**src/rtl/composite_encoder.sv**
```systemverilog
// rtl/composite_encoder.sv - 4-stage composite video (NTSC/PAL) sample encoder.
// Define COMPOSITE_ENCODER_CLAMP_EN to saturate dacSample instead of wrapping.
module composite_encoder #(
    parameter int DAC_BITS   = 5,
    parameter int PHASE_BITS = 4
) (
    input  logic                  phaseClock,
    input  logic                  reset,
    input  logic [PHASE_BITS-1:0] subcarrierPhase,
    input  logic                  palMode,
    input  logic                  blank,
    input  logic                  sync,
    input  logic                  burst,
    input  logic                  linePhase,
    input  logic signed [8:0]     y,
    input  logic signed [8:0]     u,
    input  logic signed [8:0]     v,
    output logic [DAC_BITS-1:0]   dacSample,
    output logic                  syncOut
);

    localparam int TABLE_SIZE = 2 ** PHASE_BITS;
    localparam int QUARTER    = 2 ** (PHASE_BITS - 2);
    localparam int S          = 16 - DAC_BITS;

    localparam logic [DAC_BITS-1:0] SYNC_LEVEL  = '0;
    localparam logic [DAC_BITS-1:0] BLANK_LEVEL = DAC_BITS'(2 ** (DAC_BITS - 2));
    localparam logic signed [17:0]  ROUND_HALF  = 18'(2 ** (S - 1));
    localparam logic signed [17:0]  BLANK_SCALED =
        18'((2 ** (DAC_BITS - 2)) * (2 ** S) + 2 ** (S - 1));

    function automatic logic signed [7:0] cos_entry(input int k);
        real ang;
        real val;
        int  r;
        ang = 2.0 * 3.14159265358979 * $itor(k) / $itor(TABLE_SIZE);
        val = 127.0 * $cos(ang);
        if (val >= 0.0) r = $rtoi(val + 0.5);
        else            r = -$rtoi(0.5 - val);
        return 8'(r);
    endfunction

    logic signed [7:0] cos_tab [TABLE_SIZE];

    for (genvar k = 0; k < TABLE_SIZE; k++) begin : g_cos
        assign cos_tab[k] = cos_entry(k);
    end

    // sine is the cosine a quarter period earlier; the subtraction wraps in PHASE_BITS
    logic [PHASE_BITS-1:0] sin_idx;
    assign sin_idx = subcarrierPhase - PHASE_BITS'(QUARTER);

    logic [DAC_BITS-1:0] sel_offset;
    logic signed [8:0]   sel_y;
    logic signed [8:0]   sel_u;
    logic signed [8:0]   sel_v;

    always_comb begin
        sel_offset = BLANK_LEVEL;
        sel_y      = '0;
        sel_u      = '0;
        sel_v      = '0;
        if (sync) begin
            sel_offset = SYNC_LEVEL;
        end else if (burst) begin
            sel_u = palMode ? -9'sd45 : -9'sd64;
            sel_v = palMode ? (linePhase ? 9'sd45 : -9'sd45) : 9'sd0;
        end else if (!blank) begin
            sel_y = y;
            sel_u = u;
            sel_v = (palMode && !linePhase) ? -v : v;
        end
    end

    logic [DAC_BITS-1:0] s1_offset;
    logic signed [8:0]   s1_y;
    logic signed [8:0]   s1_u;
    logic signed [8:0]   s1_v;
    logic signed [7:0]   s1_cos;
    logic signed [7:0]   s1_sin;
    logic                s1_sync;

    always_ff @(posedge phaseClock) begin
        if (reset) begin
            s1_offset <= BLANK_LEVEL;
            s1_y      <= '0;
            s1_u      <= '0;
            s1_v      <= '0;
            s1_cos    <= '0;
            s1_sin    <= '0;
            s1_sync   <= 1'b0;
        end else begin
            s1_offset <= sel_offset;
            s1_y      <= sel_y;
            s1_u      <= sel_u;
            s1_v      <= sel_v;
            s1_cos    <= cos_tab[subcarrierPhase];
            s1_sin    <= cos_tab[sin_idx];
            s1_sync   <= sync;
        end
    end

    logic signed [17:0] u_ext;
    logic signed [17:0] v_ext;
    logic signed [17:0] cos_ext;
    logic signed [17:0] sin_ext;
    logic        [17:0] offset_ext;

    assign u_ext      = {{9{s1_u[8]}}, s1_u};
    assign v_ext      = {{9{s1_v[8]}}, s1_v};
    assign cos_ext    = {{10{s1_cos[7]}}, s1_cos};
    assign sin_ext    = {{10{s1_sin[7]}}, s1_sin};
    assign offset_ext = {{(18 - DAC_BITS){1'b0}}, s1_offset};

    logic signed [17:0] s2_y;
    logic signed [17:0] s2_u;
    logic signed [17:0] s2_v;
    logic signed [17:0] s2_off;
    logic               s2_sync;

    always_ff @(posedge phaseClock) begin
        if (reset) begin
            s2_y    <= '0;
            s2_u    <= '0;
            s2_v    <= '0;
            s2_off  <= BLANK_SCALED;
            s2_sync <= 1'b0;
        end else begin
            s2_y    <= {{2{s1_y[8]}}, s1_y, 7'd0};
            s2_u    <= u_ext * cos_ext;
            s2_v    <= v_ext * sin_ext;
            s2_off  <= $signed((offset_ext << S) + ROUND_HALF);
            s2_sync <= s1_sync;
        end
    end

    logic signed [17:0] acc;
    logic               s3_sync;

    always_ff @(posedge phaseClock) begin
        if (reset) begin
            acc     <= BLANK_SCALED;
            s3_sync <= 1'b0;
        end else begin
            acc     <= s2_y + s2_u + s2_v + s2_off;
            s3_sync <= s2_sync;
        end
    end

    logic [DAC_BITS-1:0] out_code;

`ifdef COMPOSITE_ENCODER_CLAMP_EN
    localparam logic signed [17:0] MAX_CODE = 18'(2 ** DAC_BITS - 1);
    logic signed [17:0] acc_shift;
    assign acc_shift = acc >>> S;

    always_comb begin
        out_code = acc_shift[DAC_BITS-1:0];
        if (acc < 0)                  out_code = '0;
        else if (acc_shift > MAX_CODE) out_code = MAX_CODE[DAC_BITS-1:0];
    end
`else
    logic unused_acc_bits;
    assign unused_acc_bits = ^{acc[17:S+DAC_BITS], acc[S-1:0]};
    assign out_code        = acc[S+DAC_BITS-1:S];
`endif

    always_ff @(posedge phaseClock) begin
        if (reset) begin
            dacSample <= BLANK_LEVEL;
            syncOut   <= 1'b0;
        end else begin
            dacSample <= out_code;
            syncOut   <= s3_sync;
        end
    end

endmodule
```
**config.mk**
```make
export PLATFORM = asap7
export DESIGN_NAME = composite_encoder
export DESIGN_NICKNAME = d
export VERILOG_FILES = /design/src/rtl/composite_encoder.sv
export SDC_FILE = /design/constraint.sdc
export NUM_CORES = 1
export LEC_CHECK = 0
export ABC_AREA = 1
export BUFFER_PORTS_ARGS = -buffer_cell BUFx2_ASAP7_75t_R
export CELL_PAD_IN_SITES_DETAIL_PLACEMENT = 1
export CELL_PAD_IN_SITES_GLOBAL_PLACEMENT = 1
export CORE_MARGIN = 1.5
export CORE_UTILIZATION = 40
export CORNER = WC
export CTS_BUF_LIST = BUFx8_ASAP7_75t_R
export DETAILED_ROUTE_END_ITERATION = 8
export GPL_ROUTABILITY_DRIVEN = 0
export PLACE_DENSITY_LB_ADDON = 0.1
export SLEW_MARGIN = 40
export SYNTH_ARGS = -nofsm -noshare
export SYNTH_HDL_FRONTEND = slang
export SYNTH_SLANG_ARGS = --single-unit
```
**constraint.sdc**
```tcl
# times in ps, capacitances in fF
create_clock -name phaseClock -period 1080 [get_ports phaseClock]
set_clock_uncertainty 20 [all_clocks]
set_input_delay 216 -clock phaseClock [delete_from_list [all_inputs] [get_ports phaseClock]]
set_output_delay 216 -clock phaseClock [all_outputs]
set_load 3 [all_outputs]
```
==> flow_summary.toml, run 1 <==
[run_status]
status = "finished clean"

[cts]
clkLatencyLatePin_ps = 82
cts-root-buf = "BUFx8"
cts.sinks = 100
cts-resized-gates = 0
path_clk_slew_ps = 29
numCtsBuffers = 9
clock_path_buffers = 2
cts_tree = "built"
cts.htree.levels = 3

[power_and_ir_drop]
finalPower_mw = 0.2587
clockPowerShare = 0.237
seqPwrFrac = 0.398
leakage_nw = 1662
cell_internal_pwr_mw = 0.1697
powerDensity_mw_per_mm2 = 1814
combPwrFrac = 0.365
p_sw_mw = 0.08742
ir_drop_uv = 751.4
switching_share = 0.3379

[yosys]
synth_top_cell_by_area = "DFFHQNx1"
ys_seq_elements = 100
synth_commonest_cells = "259 x INVx1, 214 x NOR2x1, 109 x FAx1"
synth_top_area_frac = 0.2171
yosysWarningCount = 1
seq_area_frac_synth = 0.2171
synth.most_common_cell = "INVx1"
synth_area_um2 = 134.3
ys.flop_type = "DFFHQNx1"
syn_area_per_cell_um2 = 0.1145
netlist_instances = 1173
async_reset_ff_frac = 0
netlist_top_cells_area = "DFFHQNx1 22%, FAx1 17%, NOR2x1 14%"
synth_cell_type_count = 35
syn_nets = 1320

[final_layout]
antenna_cells = 0
layout-drive-gt1-share = 0.2492
layoutNonFillerInstCount = 1346
design_area_um2 = 142.7
fin_nets = 1354
area_growth_pct = 6.209

[die]
die_area_um2 = 454.7
initial_utilization = 0.4056
pin_count = 44
core-area_um2 = 331.2
die_w_um = 21.32
fp.dieH_um = 21.32
rows = 67

[job]
maxCapViolCount = 0

[worst_setup_path]
r2r_end = "s2_u[15]"
cp.arrival_ps = 1066
r2r_slack_ps = 54
end_kind = "register"
slowest_delay_ps = 133
crit_slowest_cell = "DFFHQNx1"
path_buf_inv = 2
reg2reg_depth = 19
crit_path_cell_trace = "NOR2x1 > AND2x2 > FAx1 > XOR2x2 > FAx1 > NOR2x1 > FAx1 > INVx1 > FAx1 > NOR2x1 > INVx1 > AOI22x1 > AO221x1 > AO21x1 > AND2x2 > NOR2x1 > OAI21x1 > AND2x4 > NOR2x2"
worst_ep_required_time_ps = 1120
crit_type = "register to register"
path_delay_family = "adder cells"
crit_fanout = 8
startpoint_type = "register"
worstReg2RegStart = "s1_u[1]"
worst-path-stages = 19

[timing]
fin_crit_sh = 0.9504
setup_violations = 0
tns_ps = 0
hold_violations = 0
tightest_slew_ps = 158.4
rsz0062_at_grt = "no"
fmax_mhz = 974.2
post-route-min-period_ps = 1026
maxSlewViolCount = 0
slew_headroom = 0.5051

[place]
dp_hpwl_um = 2228
place_inst = 1326
place_area_um2 = 139.4
portBuffers = 43

[drt]
drt-total-wl_um = 2502
drc = 0
postRouteAntennaNets = 0
via_per_inst = 6.119
drt_iter0_markers = 195
first_pass_iters = 4
wire_per_inst_um = 1.859
num_vias = 8236

[global_routing]
grt_overflow = 0
grt-busiest-layer = "M2"
grt_start_max_net_pins = 30
grt.total_usage = 0.07035
grt_pass1_vias = 8363
grtUsagem4 = 0.01551
grt_pass1_wl_um = 4119
m3_usage = 0.1463
grtUsagem2 = 0.1663

[worst_hold_path]
hold_start = "s1_offset[3]"
min_to = "s2_off[14]"
hold_depth = 1
hp-class = "register to register"
## power groups by stage
stage | sequential [mW] | combinational, mW | clock (mW)
3_3_place_gp | 0.106 | 0.0945 | 0
6_report | 0.103 | 0.0945 | 0.0614
4_1_cts | 0.103 | 0.0952 | 0.0626
3_5_place_dp | 0.106 | 0.0951 | 0
5_1_grt | 0.103 | 0.100 | 0.0653
2_1_floorplan | 0.103 | 0.0874 | 0
## registers in the layout, indices dropped and copies added (netlist names), 5 cells and up
name	flops
s1_sin	8
dacSample	5
s2_y	9
s2_u	16
s1_u	9
s1_y	9
s2_v	16
s1_cos	8
acc	5
s1_v	9
## metrics by stage
step | util | setup slack [ps] | hold slack [ps]
after floorplan | - | 85.95 | 47.36
after global placement | 0.4208 | 58.32 | 47.45
after detailed placement | 0.4208 | 47.11 | 49.03
after CTS | 0.4289 | 44.17 | 49.33
after global routing | 0.4308 | 0.01732 | 50.93
final | 0.4308 | 53.57 | 48.55
## timing repair
action	in CTS	in global routing
hold buffers	0	0
setup buffers	0	2
setup endpoints to repair	0	1
## worst max path at each step
| stage | from | to | slack (ps) |
|---|---|---|---|
| after global placement | s1_cos[0] | s2_u[15] | 58 |
| final | s1_u[1] | s2_u[15] | 54 |
| after detailed placement | s1_u[1] | s2_u[15] | 47 |
| after floorplan | s1_u[4] | s2_u[15] | 86 |
| after global routing | s1_cos[0] | s2_u[15] | 0.02 |
| after CTS | s1_cos[5] | s2_u[14] | 44 |
## worst register-to-register path, stage by stage, from the launching register on
cell      delay [ps]
DFFHQNx1         133
NOR2x1            47
AND2x2            46
FAx1             104
XOR2x2            73
FAx1              90
NOR2x1            51
FAx1              41
INVx1             32
FAx1              53
NOR2x1            33
INVx1             25
AOI22x1           26
AO221x1           63
AO21x1            41
AND2x2            36
NOR2x1            18
OAI21x1           22
AND2x4            37
NOR2x2            14
## cells by family (layout without fill, tap and decap cells)
| kind of cell | after synthesis | after routing | share of synthesized area |
|---|---|---|---|
| AND/OR/NAND/NOR | 400 | 400 | 0.2716 |
| adder cells (fa/ha/maj) | 111 | 111 | 0.1676 |
| AO/OA/AOI/OAI | 164 | 164 | 0.1300 |
| buffers and inverters | 319 | 358 | 0.1192 |
| XOR/XNOR | 79 | 79 | 0.09444 |
| flip-flops | 100 | 100 | 0.2171 |
## routing by layer
metal	vias to the layer above	wire length, um
M7	-	0
M6	0	0
M5	0	42
M4	38	94
M3	193	1259
M2	4697	1105
M1	3308	-
## layout make-up
cell class	count	area (um2)
sequential	100	29.16
multi-input combinational	754	89.14
inverter	263	11.65
fill	2238	188.5
timing repair buffer	79	6.109
clock buffer	12	2.100
tap	134	3.907
clock inverter	4	0.5832
## cells in the final DEF, fill, tap and decap left out, drive strengths merged, types with 35 or more instances in the layout
master  instances
INV           266
AOI21          35
NOR2          218
NAND2          45
BUF            91
AO21           54
FA            109
DFFHQN        100
XOR2           63
AND2           73
Note: power is estimated with default switching activity, not from simulation.
==> inputs of run 2 (changes only) <==
- ABC_AREA: 1 -> 0
- GPL_TIMING_DRIVEN: not set -> 0
==> run 2 against run 1 <==
  * Via count up 7.5%
  * Non-clock buffer count up 155
  * Maximum frequency decreased by 3.3%
  * Synthesized area grew 0.24%
  * Count of clock-buffer cells in the layout shrank 3
  * Critical path depth up 1
  * Critical path type unchanged
  * Largest power group is now combinational cells
==> flow_summary.toml, run 2 <==
[cts]
clock_path_buffers = 2
path_clk_slew_ps = 32
cts_tree = "built"
cts.sinks = 100
numCtsBuffers = 9
cts_hold_buf = 0
cts.htree.levels = 3
clkLatencyLatePin_ps = 83
cts-root-buf = "BUFx8"

[final_layout]
layout-drive-gt1-share = 0.4553
design_area_um2 = 156.1
top_regs = "s2_u (16), s2_v (16)"
fin_nets = 1427
final_cell_mix = "189 x INVx1, 189 x BUFx2, 135 x NOR2x1"
fillCellCount = 2282
area_growth_pct = 15.95
antenna_cells = 0

[timing]
post-route-min-period_ps = 1061
timing.hold.ws_ps = 40.90
setup_violations = 0
maxSlewViolCount = 0
slew_headroom = 0.4568
fmax_mhz = 942.6
tns_ps = 0
tightest_slew_ps = 173.8
rsz0062_at_grt = "yes"
fin_crit_sh = 0.9824
hold_violations = 0

[die]
fp.dieH_um = 21.35
die_area_um2 = 455.7
initial_utilization = 0.4066
core-area_um2 = 331.2
rows = 67
pin_count = 44
die_w_um = 21.35

[worst_setup_path]
crit_type = "register to register"
worst_ep_required_time_ps = 1125
worstReg2RegStart = "s1_sin[0]"
startpoint_type = "register"
crit_fanout = 4
cp.arrival_ps = 1106
startpoint = "s1_sin[0]"
end_kind = "register"

[yosys]
netlist_top_cells_area = "DFFHQNx1 22%, FAx1 17%, NOR2x1 9.0%"
syn_area_per_cell_um2 = 0.1233
post_synth_and_or_nand_nor_area_fraction = 0.2355
yosysWarningCount = 1
seq_area_frac_synth = 0.2166
async_reset_ff_frac = 0
ys_seq_elements = 100
synthAdderAreaFrac = 0.1984
netlist_instances = 1092
synth_cell_type_count = 42
synth_compound_gate_area_share = 0.1121
syn_nets = 1239
ys.flop_type = "DFFHQNx1"
synth_top_cell_by_area = "DFFHQNx1"
synthXorXnorAreaFrac = 0.1409
synth_comb_area_leader = "simple AND/OR/NAND/NOR gates"
synth_top_area_frac = 0.2166
synth_area_um2 = 134.6
synth.most_common_cell = "INVx1"
synth_commonest_cells = "193 x INVx1, 138 x NOR2x1, 109 x FAx1"

[drt]
m3_length_um = 1329
drt_iter0_markers = 220
drc = 0
drt-total-wl_um = 2699
num_vias = 8852
wire_per_inst_um = 1.902
wl_m2_um = 1232
via_per_inst = 6.238
wl_m4_um = 115
postRouteAntennaNets = 0
first_pass_iters = 3

[global_routing]
grt_start_max_net_pins = 19
grt.total_usage = 0.07223
grt_pass1_vias = 8624
grt_pass1_wl_um = 4301
grt_overflow = 0

[power_and_ir_drop]
leakage_nw = 1952
powerDensity_mw_per_mm2 = 1661
finalPower_mw = 0.2593
ir_drop_uv = 786.4

[worst_hold_path]
hold_start = "s1_offset[3]"
hp-class = "register to register"

[place]
place_area_um2 = 143.8
dp_hpwl_um = 2162
portBuffers = 42

[run_status]
status = "finished clean"

[job]
maxCapViolCount = 0
==> run 2: cell types whose count changed in the layout (fill, tap and decap cells not counted), sizes merged, moves of 12 or more <==
cell and change:
OR2 +39, NOR2 -80, AND3 -18, INV -67
OR3 +20, BUF +152, AND2 +12, NAND2 -30
MAJ +32, AOI21 -22, XOR2 -15, OAI21 -15
XNOR2 +54, AO21 -18
==> run 2: worst max-delay path: stages (launching register included) <==
cell	delay [ps]
DFFHQNx1	82
BUFx6f	36
BUFx2	31
BUFx2	37
OR2x2	40
XNOR2x2	50
FAx1	57
BUFx3	38
XNOR2x2	56
FAx1	84
INVx1	37
FAx1	47
MAJx2	59
OA221x2	50
OR3x1	54
MAJx2	50
MAJx2	49
MAJx2	47
MAJx2	43
XNOR2x2	46
AND2x2	29
==> run 2: final timing paths <==
kind                                    to  slack (ps)  cells past startpoint
worst max-delay path              s2_v[14]          19                     20
worst min register to register  s2_off[14]          41                      1
worst max register to register    s2_v[14]          19                     20
worst min-delay path            s2_off[14]          41                      1
==> run 2: through the flow <==
step | utilization | setup WS, ps | instances
floorplan | - | 0.02187 | 1092
global placement | 0.4282 | -107.5 | 1268
detailed placement | 0.4341 | -112.9 | 1295
CTS | 0.4558 | -1.541 | 1360
global route | 0.4714 | -18.95 | 1419
finish | 0.4714 | 19.06 | 1419
==> run 2: metal layers <==
layer  vias up  part of all wire  global-route usage
M7           -                 0                   0
M6           0                 0                   0
M5           0            0.0082            0.007392
M4          17             0.043             0.01577
M3         200              0.49              0.1452
M2        5134              0.46              0.1810
M1        3501                 -                   -
==> run 2: timing repair <==
action | CTS | global route
setup buffers | 50 | 52
gates cloned | 0 | 1
resized for setup | 35 | 23
endpoints found under the hold margin | 0 | 0
pin swaps | 27 | 52
setup endpoints to repair | 8 | 5
==> run 2: area by class of cell <==
| cell class | instances | area [um2] | share of cell area |
|---|---|---|---|
| repair buffers | 177 | 13.14 | 0.08415 |
| well taps | 134 | 3.907 | 0.02503 |
| inverters | 194 | 8.558 | 0.05482 |
| clock inverters | 7 | 1.137 | 0.007285 |
| flip-flops and latches | 100 | 29.16 | 0.1868 |
| multi-input cells | 741 | 92.66 | 0.5935 |
| plain buffers | 57 | 5.978 | 0.03829 |
| clock buffers | 9 | 1.575 | 0.01009 |
==> run 2: power breakdown <==
group | switching [mW] | internal [mW] | total (mW)
sequential | 0.00318 | 0.0951 | 0.0985
combinational | 0.0477 | 0.0530 | 0.102
clock | 0.0327 | 0.0256 | 0.0584
total | 0.0836 | 0.174 | 0.259
==> run 2: cell families (layout without fill, tap and decap cells) <==
logic type               count (synthesis)  count (layout)
AND/OR/NAND/NOR                        354             354
buffers and inverters                  251             444
adder cells (fa/ha/maj)                143             143
AO/OA/AOI/OAI                          126             126
XOR/XNOR                               118             118
flip-flops                             100             100
==> inputs of run 3 (changes only) <==
- BUFFER_PORTS_ARGS: -buffer_cell BUFx2_ASAP7_75t_R -> not set
- CORE_MARGIN: 1.5 -> 0.5
- DONT_BUFFER_PORTS: not set -> 1
==> run 3 against run 2 <==
  * Worst setup slack worse by 12 ps
  * Via count shrank 1.8%
  * Design area is 2.2% lower
  * Combinational power hardly changed
  * Power fell by 0.95%
  * Largest power group unchanged
==> flow_summary.toml, run 3 (synthesis results as in run 2) <==
[timing]
maxSlewViolCount = 0
rsz0062_at_grt = "yes"
hold_violations = 0
tightest_slew_ps = 164.3
setup_violations = 0
setup_ws_ps = 6.987
fin_crit_sh = 0.9935
slew_headroom = 0.4867
post-route-min-period_ps = 1073
fmax_mhz = 932.0

[die]
core-area_um2 = 331.2
die_area_um2 = 374.3
die_w_um = 19.35
initial_utilization = 0.4066
rows = 67
pin_count = 44
fp.dieH_um = 19.35

[worst_setup_path]
end_kind = "register"
cp.arrival_ps = 1115
critical_path.most_common_cell = "MAJx2"
crit_path_cell_trace = "BUFx4f > OR4x1 > INVx1 > FAx1 > BUFx3 > XOR2x2 > FAx1 > OR4x1 > INVx1 > FAx1 > MAJx2 > OA221x2 > OR3x1 > MAJx2 > MAJx2 > MAJx2 > MAJx2 > XNOR2x2 > AND2x2"
worst_ep_required_time_ps = 1122
startpoint_type = "register"
crit_fanout = 10
crit_slowest_cell = "DFFHQNx1"
crit_type = "register to register"
slowest_delay_ps = 93

[cts]
clock_path_buffers = 2
cts_hold_buf = 0
numCtsBuffers = 9
cts-root-buf = "BUFx8"
cts_tree = "built"
clkLatencyLatePin_ps = 81
cts.sinks = 100
path_clk_slew_ps = 28
cts.htree.levels = 3

[final_layout]
final_cell_mix = "191 x INVx1, 145 x BUFx2, 133 x NOR2x1"
final_common_cell = "INVx1"
multi_input_area_um2 = 92.83
top_regs = "s2_u (16), s2_v (16)"
fillCellCount = 2232
antenna_cells = 0
area_growth_pct = 13.42
seq_area_um2 = 29.16
layout-drive-gt1-share = 0.4355
fin_nets = 1382
fin_util = 0.4611

[run_status]
status = "finished clean"

[power_and_ir_drop]
seqPwrFrac = 0.384
leakage_nw = 1909
switching_share = 0.3142
powerDensity_mw_per_mm2 = 1682
combPwrFrac = 0.393
clockPowerShare = 0.223
cell_internal_pwr_mw = 0.1742
p_sw_mw = 0.08069
ir_drop_uv = 777.9

[drt]
wl_m4_um = 99
drt_iter0_markers = 174
postRouteAntennaNets = 0
first_pass_iters = 3
wl_m2_um = 1179
wire_per_inst_um = 1.900
drt-total-wl_um = 2611
num_vias = 8697
drc = 0
m3_length_um = 1314
via_per_inst = 6.330

[job]
maxCapViolCount = 0

[worst_hold_path]
hp-class = "register to register"

[global_routing]
grt_overflow = 0
grt.total_usage = 0.08870
grt_pass1_wl_um = 4176
grt_pass1_vias = 8584
grt_start_max_net_pins = 17

[place]
dp_hpwl_um = 2078
portBuffers = 0
pre_cts_ws_ps = -116.1
run 3: cell types whose count changed in the layout (fill, tap and decap cells not counted), sizes merged:
cell	delta
BUF	-44
INV	+1
CKINVDC	-2
run 3: cell type report:
cell class / count / area share
multi-input cells: 741 / 0.6079
flip-flops and latches: 100 / 0.1910
repair buffers: 132 / 0.06646
inverters: 194 / 0.05595
plain buffers: 57 / 0.03848
well taps: 134 / 0.02559
clock buffers: 10 / 0.01146
clock inverters: 6 / 0.003151
run 3: power by group through the flow:
| stage | logic (mW) | registers, mW | clock network, mW |
|---|---|---|---|
| floorplan | 0.0784 | 0.101 | 0 |
| global placement | 0.0864 | 0.102 | 0 |
| detailed placement | 0.0915 | 0.102 | 0 |
| CTS | 0.0963 | 0.0987 | 0.0587 |
| global route | 0.106 | 0.0989 | 0.0608 |
| finish | 0.101 | 0.0985 | 0.0573 |
run 3: critical path: cells and delay by family (launching register included):
family / cells / cell delay (ps)
buffers and inverters: 4 / 143
adders and majority gates: 8 / 425
and+or+nand+nor: 4 / 218
AOI/OAI and AO/OA: 1 / 50
DFF: 1 / 93
xor gates and xnor gates: 2 / 100
run 3: final timing paths:
kind                  end  cells after the start      start  slack, ps
max              s2_v[14]                     19  s1_sin[2]          7
min          dacSample[3]                      1    acc[14]         50
max reg2reg      s2_v[14]                     19  s1_sin[2]          7
min reg2reg  dacSample[3]                      1    acc[14]         50
run 3: stage by stage:
step | std cells | total power, mW | cell area (um2) | hold WS [ps] | TNS, ps
after detailed placement | 1253 | 0.1934 | 140.7 | 48.42 | -445.8
final | 1374 | 0.2568 | 152.7 | 49.64 | 0
after CTS | 1331 | 0.2537 | 148.4 | 48.72 | -6.011
after global routing | 1374 | 0.2660 | 152.7 | 51.08 | -67.07
after floorplan | 1092 | 0.1797 | 134.8 | 47.36 | 0
after global placement | 1226 | 0.1883 | 138.7 | 48.70 | -423.5
run 3: timing repair:
item	in CTS	in global routing
resized for setup	30	32
setup buffers	64	35
setup endpoints to repair	7	6
pin swaps	32	48
cloned	0	0
run 3: per-layer routing:
layer  GRT usage  share of wire
M7             0              0
M6             0              0
M5      0.008055         0.0065
M4       0.01783          0.038
M3        0.1824           0.50
M2        0.2212           0.45
